--- config.mk ---
export PLATFORM = ihp-sg13g2
export DESIGN_NAME = memory_access_stage
export DESIGN_NICKNAME = d
export VERILOG_FILES = /design/src/rtl/memory_access_stage.sv
export SDC_FILE = /design/constraint.sdc
export NUM_CORES = 1
export LEC_CHECK = 0
export CORE_MARGIN = 20
export CORE_UTILIZATION = 55
export CTS_BUF_LIST = sg13g2_buf_8 sg13g2_buf_16
export DETAILED_ROUTE_END_ITERATION = 12
export DONT_BUFFER_PORTS = 1
export HOLD_SLACK_MARGIN = 0.06
export PLACE_DENSITY = 0.73
export SETUP_SLACK_MARGIN = 0.4
export SLEW_MARGIN = 20
export SYNTH_ARGS = -nofsm -noshare
export SYNTH_HDL_FRONTEND = slang
export SYNTH_SLANG_ARGS = --single-unit
--- constraint.sdc ---
create_clock -name clk -period 2 [get_ports clk]
set_clock_uncertainty 0.1 [all_clocks]
set_input_delay 0.2 -clock clk [delete_from_list [all_inputs] [get_ports clk]]
set_output_delay 0.2 -clock clk [all_outputs]
set_load 0.005 [all_outputs]
--- src/rtl/memory_access_stage.sv ---
// memory_access_stage
//
// Resolves up to three memory operands for one instruction. The stage
// takes a request, then walks through source-1 read, source-2 read and
// destination write in that fixed order, issuing only the accesses whose
// flag is set. Unflagged source operands pass straight through. When all
// accesses are done the result is held in DONE until downstream is ready.
//
// Ports
//   clk, reset                 single clock, synchronous active-high reset
//   addrValidIn / readyOut     request handshake (accept = both high)
//   isMemoryAccess*In          per-operand memory flags
//   memoryAddress*In           64-bit operand addresses (used as-is)
//   operand1ValIn/2ValIn       register operand values
//   storeDataIn                data written to the destination address
//   memReqOut, memWriteOut,
//   memAddrOut, memWriteDataOut  memory request port
//   memAckIn, memReadDataIn    memory response port
//   operand1ValOut/2ValOut     resolved operands
//   resultValidOut, stallIn    result handshake with downstream
//   faultOut                   sticky memory timeout fault
//
// Optional feature: define MEM_ACCESS_TIMEOUT_EN to abort an access that
// goes 255 cycles without an acknowledge. Without it, accesses wait
// indefinitely and faultOut is tied low.

module memory_access_stage (
    input  logic        clk,
    input  logic        reset,
    input  logic        addrValidIn,
    output logic        readyOut,
    input  logic        isMemoryAccessSrc1In,
    input  logic        isMemoryAccessSrc2In,
    input  logic        isMemoryAccessDestIn,
    input  logic [63:0] memoryAddressSrc1In,
    input  logic [63:0] memoryAddressSrc2In,
    input  logic [63:0] memoryAddressDestIn,
    input  logic [63:0] operand1ValIn,
    input  logic [63:0] operand2ValIn,
    input  logic [63:0] storeDataIn,
    output logic        memReqOut,
    output logic        memWriteOut,
    output logic [63:0] memAddrOut,
    output logic [63:0] memWriteDataOut,
    input  logic        memAckIn,
    input  logic [63:0] memReadDataIn,
    output logic [63:0] operand1ValOut,
    output logic [63:0] operand2ValOut,
    output logic        resultValidOut,
    input  logic        stallIn,
    output logic        faultOut
);

    localparam logic [2:0] IDLE       = 3'd0;
    localparam logic [2:0] READ_SRC1  = 3'd1;
    localparam logic [2:0] READ_SRC2  = 3'd2;
    localparam logic [2:0] WRITE_DEST = 3'd3;
    localparam logic [2:0] DONE       = 3'd4;

    logic [2:0]  state;
    logic [2:0]  first_state;
    logic [2:0]  after_access;
    logic        src2_q;
    logic        dest_q;
    logic [63:0] addr_src1_q;
    logic [63:0] addr_src2_q;
    logic [63:0] addr_dest_q;
    logic [63:0] store_data_q;
    logic        timeout;

    // First access to perform, decided from the live flags at acceptance.
    always_comb begin
        first_state = DONE;
        if (isMemoryAccessSrc1In)      first_state = READ_SRC1;
        else if (isMemoryAccessSrc2In) first_state = READ_SRC2;
        else if (isMemoryAccessDestIn) first_state = WRITE_DEST;
    end

    // Next access after the current one completes, from the captured flags.
    always_comb begin
        after_access = DONE;
        case (state)
            READ_SRC1: begin
                if (src2_q)      after_access = READ_SRC2;
                else if (dest_q) after_access = WRITE_DEST;
            end
            READ_SRC2: begin
                if (dest_q) after_access = WRITE_DEST;
            end
            default: after_access = DONE;
        endcase
    end

    // Memory port is a pure decode of the state, so it drops to zero the
    // cycle any access ends (ack, timeout or reset).
    always_comb begin
        readyOut        = (state == IDLE);
        resultValidOut  = (state == DONE);
        memReqOut       = 1'b0;
        memWriteOut     = 1'b0;
        memAddrOut      = '0;
        memWriteDataOut = '0;
        case (state)
            READ_SRC1: begin
                memReqOut  = 1'b1;
                memAddrOut = addr_src1_q;
            end
            READ_SRC2: begin
                memReqOut  = 1'b1;
                memAddrOut = addr_src2_q;
            end
            WRITE_DEST: begin
                memReqOut       = 1'b1;
                memWriteOut     = 1'b1;
                memAddrOut      = addr_dest_q;
                memWriteDataOut = store_data_q;
            end
            default: ;
        endcase
    end

    always_ff @(posedge clk) begin
        if (reset) begin
            state          <= IDLE;
            src2_q         <= 1'b0;
            dest_q         <= 1'b0;
            addr_src1_q    <= '0;
            addr_src2_q    <= '0;
            addr_dest_q    <= '0;
            store_data_q   <= '0;
            operand1ValOut <= '0;
            operand2ValOut <= '0;
        end else begin
            case (state)
                IDLE: begin
                    if (addrValidIn) begin
                        src2_q         <= isMemoryAccessSrc2In;
                        dest_q         <= isMemoryAccessDestIn;
                        addr_src1_q    <= memoryAddressSrc1In;
                        addr_src2_q    <= memoryAddressSrc2In;
                        addr_dest_q    <= memoryAddressDestIn;
                        store_data_q   <= storeDataIn;
                        operand1ValOut <= operand1ValIn;
                        operand2ValOut <= operand2ValIn;
                        state          <= first_state;
                    end
                end
                READ_SRC1, READ_SRC2, WRITE_DEST: begin
                    // Acks only count here, where memReqOut is high.
                    if (memAckIn) begin
                        if (state == READ_SRC1) operand1ValOut <= memReadDataIn;
                        if (state == READ_SRC2) operand2ValOut <= memReadDataIn;
                        state <= after_access;
                    end else if (timeout) begin
                        state <= DONE;
                    end
                end
                DONE: begin
                    if (!stallIn) state <= IDLE;
                end
                default: state <= IDLE;
            endcase
        end
    end

`ifdef MEM_ACCESS_TIMEOUT_EN
    logic [7:0] wait_cnt;
    logic       fault_q;

    // Counter is zero whenever no access is waiting, so every access state
    // starts counting from zero. It reaches 255 on the same edge the
    // access is abandoned.
    always_ff @(posedge clk) begin
        if (reset)                      wait_cnt <= '0;
        else if (!memReqOut || memAckIn) wait_cnt <= '0;
        else                            wait_cnt <= wait_cnt + 8'd1;
    end

    assign timeout = memReqOut && !memAckIn && (wait_cnt == 8'd254);

    always_ff @(posedge clk) begin
        if (reset)        fault_q <= 1'b0;
        else if (timeout) fault_q <= 1'b1;
    end

    assign faultOut = fault_q;
`else
    assign timeout  = 1'b0;
    assign faultOut = 1'b0;
`endif

endmodule

==> results of run 1 <==
## worst max-delay path, delay by kind of cell (launching register included)
kind | cells | cell delay (ns)
simple gates | 1 | 0.08
compound gates | 2 | 0.27
flops | 1 | 0.21
buf+inv | 4 | 0.56
mux | 1 | 0.19
## report_power, final
part           internal, mW  switching [mW]
clock                  4.40            2.42
sequential             13.4            1.20
combinational          3.90            4.84
total                  21.7            8.46
## cell usage after synthesis
master      n
dfrbpq_1  389
o21ai_1    65
buf_2      24
nand3b_1   64
inv_2       1
or2_1       1
mux2_2      1
a22oi_1     2
and2_1     66
tielo       1
and3_1      3
nand2_2   202
tiehi       1
a21oi_1   295
nor4_1      2
buf_16     53
buf_8      51
a221oi_1   64
nand2b_1    1
nor2_2      1
and2_2      1
nor2_1      7
nor2b_1     5
nor3_2      1
mux2_1     65
nor3_1      3
buf_1      61
inv_1      67
nand2_1   510
a21oi_2   221
and4_1      2
buf_4      22
nand3_1     2
xor2_1      1
## layout make-up
| type | count | area (µm²) | share of cell area |
|---|---|---|---|
| flip-flops and latches | 389 | 19100 | 0.359 |
| clock buffers | 66 | 2780 | 0.0523 |
| inverters | 68 | 376 | 0.00707 |
| tie cells | 390 | 2830 | 0.0533 |
| repair buffers | 760 | 11500 | 0.216 |
| multi-input cells | 1585 | 16600 | 0.313 |
## layer usage
metal | track usage | wire length, µm | up-vias
Metal3 | 0.231 | 50700 | 1565
Metal5 | 0.00151 | 1300 | -
Metal2 | 0.375 | 59000 | 10100
Metal4 | 0.0265 | 12900 | 137
Metal1 | - | - | 9488
## path summary, 6_finish.rpt
path / from / end / slack, ns / depth (start not counted)
max: state[1] / operand2ValOut[27] / 0.42 / 8
min reg2reg: addr_src2_q[63] / addr_src2_q[63] / 0.20 / 2
max reg2reg: state[1] / operand2ValOut[27] / 0.42 / 8
min: reset / addr_src1_q[47] / -0.11 / 1
## flip-flops by register name (all words and copies together), names as in the netlist
signal,count
addr_dest_q,64
operand2ValOut,64
addr_src1_q,64
dest_q,1
src2_q,1
state,3
operand1ValOut,64
addr_src2_q,64
store_data_q,64
## per-stage QoR
step           setup WS, ns  hold WS [ns]   util
2_1_floorplan         0.847         0.172      -
3_3_place_gp          0.253         0.185  0.567
3_5_place_dp          0.228         0.190  0.567
4_1_cts               0.377       -0.0814  0.723
5_1_grt               0.301        0.0290  0.743
6_report              0.422        -0.106  0.743
## kinds of logic after synthesis
kind of cell	after synthesis
mux	66
compound gates	647
simple gates	871
buf+inv	279
flops	389
xor+xnor	1
other cells	2
## timing repair
item | 4_1_cts | 5_1_grt
resized for setup | 165 | 201
setup buffers | 14 | 23
pin swaps | 10 | 38
hold buffers | 456 | 2
endpoints found under the setup margin | 287 | 408
hold endpoints to repair | 389 | 27
## layout by cell type (no fill, tap or decap), types with 3 or more instances in the layout
cell type	n
a21oi_1	244
a21oi_2	272
a221oi_1	64
and2_1	49
and2_2	18
and3_1	3
buf_1	126
buf_16	75
buf_2	70
buf_4	54
buf_8	43
dfrbpq_1	386
dfrbpq_2	3
dlygate4sd3_1	458
inv_1	67
mux2_1	65
nand2_1	494
nand2_2	218
nand3b_1	64
nor2_1	7
nor2b_1	3
nor3_1	3
o21ai_1	65
tiehi	389
==> impl_metrics.tcl, run 1 <==
set metrics [dict create \
    power_mw 30.2 \
    drtAntennaViolNets 0 \
    hold_ws_ns -0.106 \
    die_w_um 311 \
    io_pins 717 \
    hold_class "in -> reg" \
    timing.max_cap.violations 0 \
    finalHoldViolCount 105 \
    cts_tree "built" \
    n_tap_cell 0 \
    overflow 0 \
    timing.fmax_mhz 634 \
    drv_fanout 1 \
    syn_area_per_cell_um2 17.9 \
    wire_per_inst_um 38.0 \
    num_rows 70 \
    path_clk_slew_ns 0.03 \
    drive_above_1_share 0.233 \
    synth-xor-area-share 0.000360 \
    grt_use_total 0.154 \
    yosysTopAreaCell "dfrbpq_1" \
    slowest_delay_ns 0.21 \
    portBuffers 0 \
    grt_pass1_wl_um 170000 \
    drt-total-wl_um 124000 \
    clock-sinks 389 \
    status "complete, but fails checks" \
    antenna-diode-count 0 \
    root_buffer "buf_8" \
    arrival_ns 1.68 \
    fill_cells 2611 \
    cts_max_level 3 \
    path_cells "buf_8 -> mux2_2 -> nand2_2 -> buf_4 -> buf_1 -> buf_1 -> a21oi_1 -> a221oi_1" \
    dieArea_mm2 0.0965 \
    cp_common_cell "buf_1" \
    drt_iter0_markers 2116 \
    ys_warn_count 1 \
    syn_to_final_growth_pct 31.9 \
    p_leak_nw 1710 \
    initial_core_util 0.563 \
    core_region_area_mm2 0.0715 \
    nNetsFinal 3708 \
    synth_area_leaders "dfrbpq_1 47%, nand2_1 9.2%, a21oi_2 8.0%" \
    antenna_found_initial 0 \
    synth_comb_area_leader "simple AND/OR/NAND/NOR gates" \
    final_area_mm2 0.0531 \
    cts_buffer_depth 3 \
    drt_first_pass_iters 5 \
    yosys.area_share.simple 0.189 \
    crit_type "reg -> reg" \
    synth_seq_cells 389 \
    period_needed_ns 1.58 \
    post_layout_nonfiller_instances 3258 \
    syn_area_mm2 0.0403 \
    synth_cell_types 34 \
    relSlewSlack 0.728 \
    grt_max_degree 326 \
    cts_inserted_buffers 58 \
    ir_drop_uv 11800 \
    vias 21300 \
    die_h_um 311 \
    start_kind "flip-flop" \
    yosys-mux-area-fraction 0.0298 \
    ys_seq_area_frac 0.473 \
    cp_slowest_cell "dfrbpq_2" \
    placed_area_mm2 0.0406 \
    syn_inst 2255 \
    routabilityCongestion 0.674 \
    cp_max_fo 8 \
    drc 0 \
    setup_tns_ns 0 \
    critPathRequiredTime_ns 2.10 \
    tightestPinTransition_ns 0.682 \
    grt_pass1_vias 20500 \
    rsz0062_at_grt "true" \
    drv_slew 0 \
    violations "hold timing, fanout limit" \
    dp_cells 2697 \
    synth_compound_area_frac 0.184 \
    viasPerCell 6.53 \
    clk_latency_ns 0.35 \
    finalCritPeriodShare 0.789 \
    setup.worst_path.end_class "flip-flop" \
    yosysTopAreaCellShare 0.473 \
    dp_hpwl_um 79300 \
    finalSetupViolations 0 \
    powerDensity_mw_per_mm2 568 \
]
(Power assumes the default switching activity.)
==> inputs of run 2 (changes only) <==
ABC_AREA = 1   (was default)
clock period = 1.6 ns   (was 2 ns; I/O delays follow)
==> run 2 against run 1 <==
  * Count of clock-buffer cells in the layout stayed put
  * Total power increased by 47%
  * Sequential power increased by 31%
  * Final area increased by 0.79%
  * Area after synthesis decreased by 9.9%
  * Core utilization is 8.2 points higher
  * The run now ends clean
  * Cell count is 8.3% higher
  * Critical endpoint is now operand1ValOut[5]
  * Clock power is 26% higher
  * Non-clock buffer count increased by 66
  * Global-route usage grew 2.2 points
==> impl_metrics.tcl, run 2 <==
set metrics [dict create \
    startpoint "state[0]" \
    cts_inserted_buffers 58 \
    yosys-mux-area-fraction 0 \
    finalHoldViolCount 0 \
    yosysTopAreaCell "dfrbpq_1" \
    setup_tns_ns 0 \
    synth_compound_area_frac 0.162 \
    drt_iter0_markers 2680 \
    initial_core_util 0.559 \
    cp_common_cell "buf_8" \
    cts_tree "built" \
    start_kind "flip-flop" \
    wire_per_inst_um 37.9 \
    grt_max_degree 9 \
    routabilityCongestion 0.654 \
    fin_ws_ns 0.0330 \
    root_buffer "buf_8" \
    cp_max_fo 8 \
    synth_flop_cell "dfrbpq_1" \
    antenna-diode-count 0 \
    io_pins 717 \
    drive_above_1_share 0.147 \
    path_clk_slew_ns 0.03 \
    hold_ws_ns 0.186 \
    drtAntennaViolNets 0 \
    drt-total-wl_um 134000 \
    antenna_found_initial 0 \
    clk_latency_ns 0.34 \
    grt_pass1_wl_um 177000 \
    period_needed_ns 1.57 \
    ys_warn_count 1 \
    crit_type "reg -> reg" \
    synth_area_leaders "dfrbpq_1 53%, a21oi_1 9.7%, nand2_1 9.2%" \
    syn_to_final_growth_pct 47.6 \
    ys_seq_area_frac 0.525 \
    reg2reg_from "state[0]" \
    nNetsFinal 3977 \
    holdCritStartpoint "addr_src2_q[32]" \
    finalCritPeriodShare 0.979 \
    drv_fanout 0 \
    yosys.area_share.simple 0.210 \
    fin_util 0.825 \
    synth_comb_area_leader "simple AND/OR/NAND/NOR gates" \
    portBuffers 0 \
    drv_slew 0 \
    vias 23200 \
    dp_hpwl_um 77300 \
    slowest_delay_ns 0.19 \
    synth.most_common_cell "nand2_1" \
    p_leak_nw 1340 \
    relSlewSlack 0.852 \
    powerDensity_mw_per_mm2 827 \
    timing.fmax_mhz 638 \
    drt_first_pass_iters 5 \
    final_common_cell "dlygate4sd3_1" \
    overflow 0 \
    clock-sinks 389 \
    critPathRequiredTime_ns 1.73 \
    cp_slowest_cell "dfrbpq_2" \
    layout_common_cells "455 x dlygate4sd3_1, 389 x tiehi, 386 x dfrbpq_1" \
    ir_drop_uv 20600 \
    status "completed" \
    drc 0 \
    finalSetupViolations 0 \
    num_rows 67 \
    ys_top_cells_by_count "459 x nand2_1, 389 x dfrbpq_1, 386 x a21oi_1" \
    path_cells "buf_2 -> buf_8 -> o21ai_1 -> buf_8 -> buf_8 -> buf_8 -> buf_16 -> buf_2 -> nor2b_2 -> a21oi_2 -> nand2_1 -> nor2b_1" \
    power_mw 44.3 \
    grt_pass1_vias 21200 \
    timing.max_cap.violations 0 \
    syn_area_per_cell_um2 14.9 \
    syn_area_mm2 0.0363 \
    cp_top_family "buffers and inverters" \
    setup.worst_path.end_class "flip-flop" \
    arrival_ns 1.70 \
    core_region_area_mm2 0.0649 \
    yosysTopAreaCellShare 0.525 \
    syn_inst 2432 \
    synth_seq_cells 389 \
    die_h_um 297 \
    viasPerCell 6.57 \
    dp_worst_setup_slack_ns 0.0333 \
    synth_cell_types 22 \
    cts_buffer_depth 3 \
    rsz0062_at_grt "true" \
    cp_num_buf_inv 7 \
    synth-xor-area-share 0 \
    tightestPinTransition_ns 0.371 \
    grt_use_total 0.177 \
    cts_max_level 3 \
    hold_class "reg -> reg" \
    dieArea_mm2 0.0881 \
    n_tap_cell 0 \
    die_w_um 297 \
]
run 2: cell count changes after synthesis, moves of 63 or more:
cell,before,now
a221oi_1,64,0
nor2b_1,5,196
and2_1,66,0
a21oi_1,295,386
nor2_1,7,71
mux2_1,65,0
inv_1,67,270
o21ai_1,65,260
nand3_1,2,74
a21oi_2,221,0
nand2b_1,1,128
nand3b_1,64,1
nand2_2,202,2
run 2: report_power, final:
part	internal [mW]	switching [mW]
registers	17.6	1.58
clock network	5.51	3.09
logic	7.54	9.00
total	30.6	13.7
run 2: path summary, 6_finish.rpt:
check	endpoint	slack (ns)	cells after the start
worst max-delay path	operand1ValOut[5]	0.03	12
worst min-delay path	addr_src2_q[32]	0.19	2
worst max register to register	operand1ValOut[5]	0.03	12
worst min register to register	addr_src2_q[32]	0.19	2
run 2: per-layer routing:
layer,part of all wire,vias to the layer above,GRT usage,wire [µm]
Metal5,0.0088,-,0.00112,1180
Metal4,0.15,154,0.0377,19900
Metal3,0.39,2335,0.251,51800
Metal2,0.45,10900,0.441,60700
Metal1,-,9832,-,-
run 2: kinds of logic after synthesis:
logic type | count (synthesis)
buf+inv | 455
other cells | 2
simple gates | 940
compound gates | 646
flops | 389
run 2: per-stage QoR:
step                      cell area [µm²]  instances
after global routing                53500       3527
after global placement              39700       2960
after detailed placement            39800       2962
after floorplan                     39100       2820
after CTS                           51700       3505
final                               53500       3527
run 2: layout make-up:
class	instances	area, µm²
Clock buffer	66	2780
Fill cell	1884	11400
Inverter	270	1530
Multi-Input combinational cell	1586	14400
Sequential cell	389	19100
Tie cell	390	2830
Timing Repair Buffer	826	12900
run 2: repair_timing:
item,4_1_cts,5_1_grt
pin swaps,46,49
endpoints found under the setup margin,517,521
hold endpoints to repair,389,0
setup buffers,22,22
resized for setup,264,258
hold buffers,455,0
run 2: tightest hold or removal path, cell delays in order (launching register included):
cell and delay (ns):
dfrbpq_1 0.17, inv_1 0.03, a21oi_1 0.05
==> inputs of run 3 (changes only) <==
SETUP_SLACK_MARGIN = default   (was 0.4)
==> run 3 against run 2 <==
  * The flow now finishes with violations (setup timing)
  * Fmax shrank 4.2%
  * Hold slack lost 0.11 ns
  * Cell count shrank 0.96%
  * Core utilization shrank 4.0 points
  * Final area shrank 4.9%
  * Global-route usage shrank 0.66 points
==> impl_metrics.tcl, run 3 (same netlist as run 2, synthesis figures left out) <==
set metrics [dict create \
    status "complete, but fails checks" \
    violations "setup timing" \
    die_w_um 297 \
    period_needed_ns 1.64 \
    grt_max_degree 9 \
    dieArea_mm2 0.0881 \
    metal2Wirelength_um 58100 \
    crit_type "reg -> reg" \
    portBuffers 0 \
    clk_latency_ns 0.34 \
    placed_area_mm2 0.0398 \
    finalCritPeriodShare 1.02 \
    layout_common_cells "456 x dlygate4sd3_1, 430 x nand2_1, 389 x tiehi" \
    path_cells "buf_1 -> buf_2 -> o21ai_1 -> buf_8 -> buf_8 -> buf_4 -> buf_2 -> nor2b_1 -> a21oi_1 -> nand2_2 -> nor2b_1" \
    cp_slowest_cell "dfrbpq_2" \
    rsz0062_at_grt "true" \
    path_clk_slew_ns 0.03 \
    cts_tree "built" \
    n_tap_cell 0 \
    syn_to_final_growth_pct 40.4 \
    cp_num_buf_inv 6 \
    dr_wl_metal4_um 14200 \
    drt-total-wl_um 122000 \
    timing.fmax_mhz 612 \
    final_area_mm2 0.0509 \
    overflow 0 \
    cp_max_fo 8 \
    antenna_found_initial 0 \
    vias 22100 \
    ir_drop_uv 11400 \
    clock-sinks 389 \
    fin_util 0.784 \
    fill_cells 2280 \
    nNetsFinal 3943 \
    routabilityCongestion 0.654 \
    dp_cells 2962 \
    core_region_area_mm2 0.0649 \
    finalHoldViolCount 0 \
    tightestPinTransition_ns 0.375 \
    antenna-diode-count 0 \
    slowest_delay_ns 0.18 \
    root_buffer "buf_8" \
    hold_class "in -> reg" \
    relSlewSlack 0.850 \
    drive_above_1_share 0.0887 \
    grt_pass1_wl_um 171000 \
    viasPerCell 6.34 \
    post_layout_nonfiller_instances 3493 \
    num_rows 67 \
    setup.worst_path.end_class "flip-flop" \
    powerDensity_mw_per_mm2 801 \
    start_kind "flip-flop" \
    ff2ff_setup_slack_ns -0.04 \
    drtAntennaViolNets 0 \
    power_mw 40.8 \
    dp_hpwl_um 77300 \
    drv_fanout 0 \
    die_h_um 297 \
    drc 0 \
    final_common_cell "dlygate4sd3_1" \
    critPathRequiredTime_ns 1.73 \
    metal3_wirelength_um 49300 \
    fin_ws_ns -0.0351 \
    cp_top_family "buffers and inverters" \
    dp_worst_setup_slack_ns 0.0333 \
    grt_pass1_vias 20800 \
    p_leak_nw 1390 \
    arrival_ns 1.76 \
    drt_iter0_markers 2168 \
    timing.max_cap.violations 0 \
    cts_buffer_depth 3 \
    wire_per_inst_um 35.1 \
    drv_slew 0 \
    setup_tns_ns -0.0360 \
    drt_first_pass_iters 5 \
    cts_max_level 3 \
    cts_inserted_buffers 58 \
    grt_use_total 0.170 \
    hold_ws_ns 0.0768 \
    io_pins 717 \
    initial_core_util 0.559 \
    finalSetupViolations 2 \
]
## run 3: changes by cell type in the layout (fill, tap and decap cells not counted), sizes merged
cell         delta
buf            -35
dlygate4sd3     +1
## run 3: layer usage
metal / GRT usage / share of wire
Metal2: 0.420 / 0.47
Metal3: 0.245 / 0.40
Metal4: 0.0349 / 0.12
Metal5: 0.00178 / 0.0071
## run 3: power breakdown
group	total (mW)	internal (mW)	switching, mW
Clock	8.53	5.50	3.03
Combinational	13.2	5.49	7.71
Sequential	19.1	17.6	1.49
## run 3: cell type report
| type | count | area (µm²) | area share |
|---|---|---|---|
| tie cells | 390 | 2830 | 0.0556 |
| clock buffers | 66 | 2780 | 0.0545 |
| multi-input cells | 1586 | 13800 | 0.272 |
| repair buffers | 792 | 10900 | 0.214 |
| flip-flops and latches | 389 | 19100 | 0.374 |
| inverters | 270 | 1500 | 0.0294 |
## run 3: worst register-to-register path, stage by stage, from the launching register on
cell	delay, ns
dfrbpq_2	0.18
buf_1	0.09
buf_2	0.11
o21ai_1	0.13
buf_8	0.13
buf_8	0.09
buf_4	0.11
buf_2	0.12
nor2b_1	0.07
a21oi_1	0.18
nand2_2	0.11
nor2b_1	0.09
## run 3: final timing paths
path | startpoint | to | cells after the start
max reg2reg | state[0] | operand2ValOut[2] | 11
max | state[0] | operand2ValOut[2] | 11
min reg2reg | addr_dest_q[54] | addr_dest_q[54] | 2
min | memAckIn | state[1] | 6
## run 3: repair_timing
| action | 4_1_cts | 5_1_grt |
|---|---|---|
| resized for setup | 45 | 150 |
| hold buffers | 456 | 0 |
| hold endpoints to repair | 389 | 0 |
| endpoints found under the setup margin | 129 | 356 |
| setup buffers | 6 | 4 |
| pin swaps | 2 | 20 |
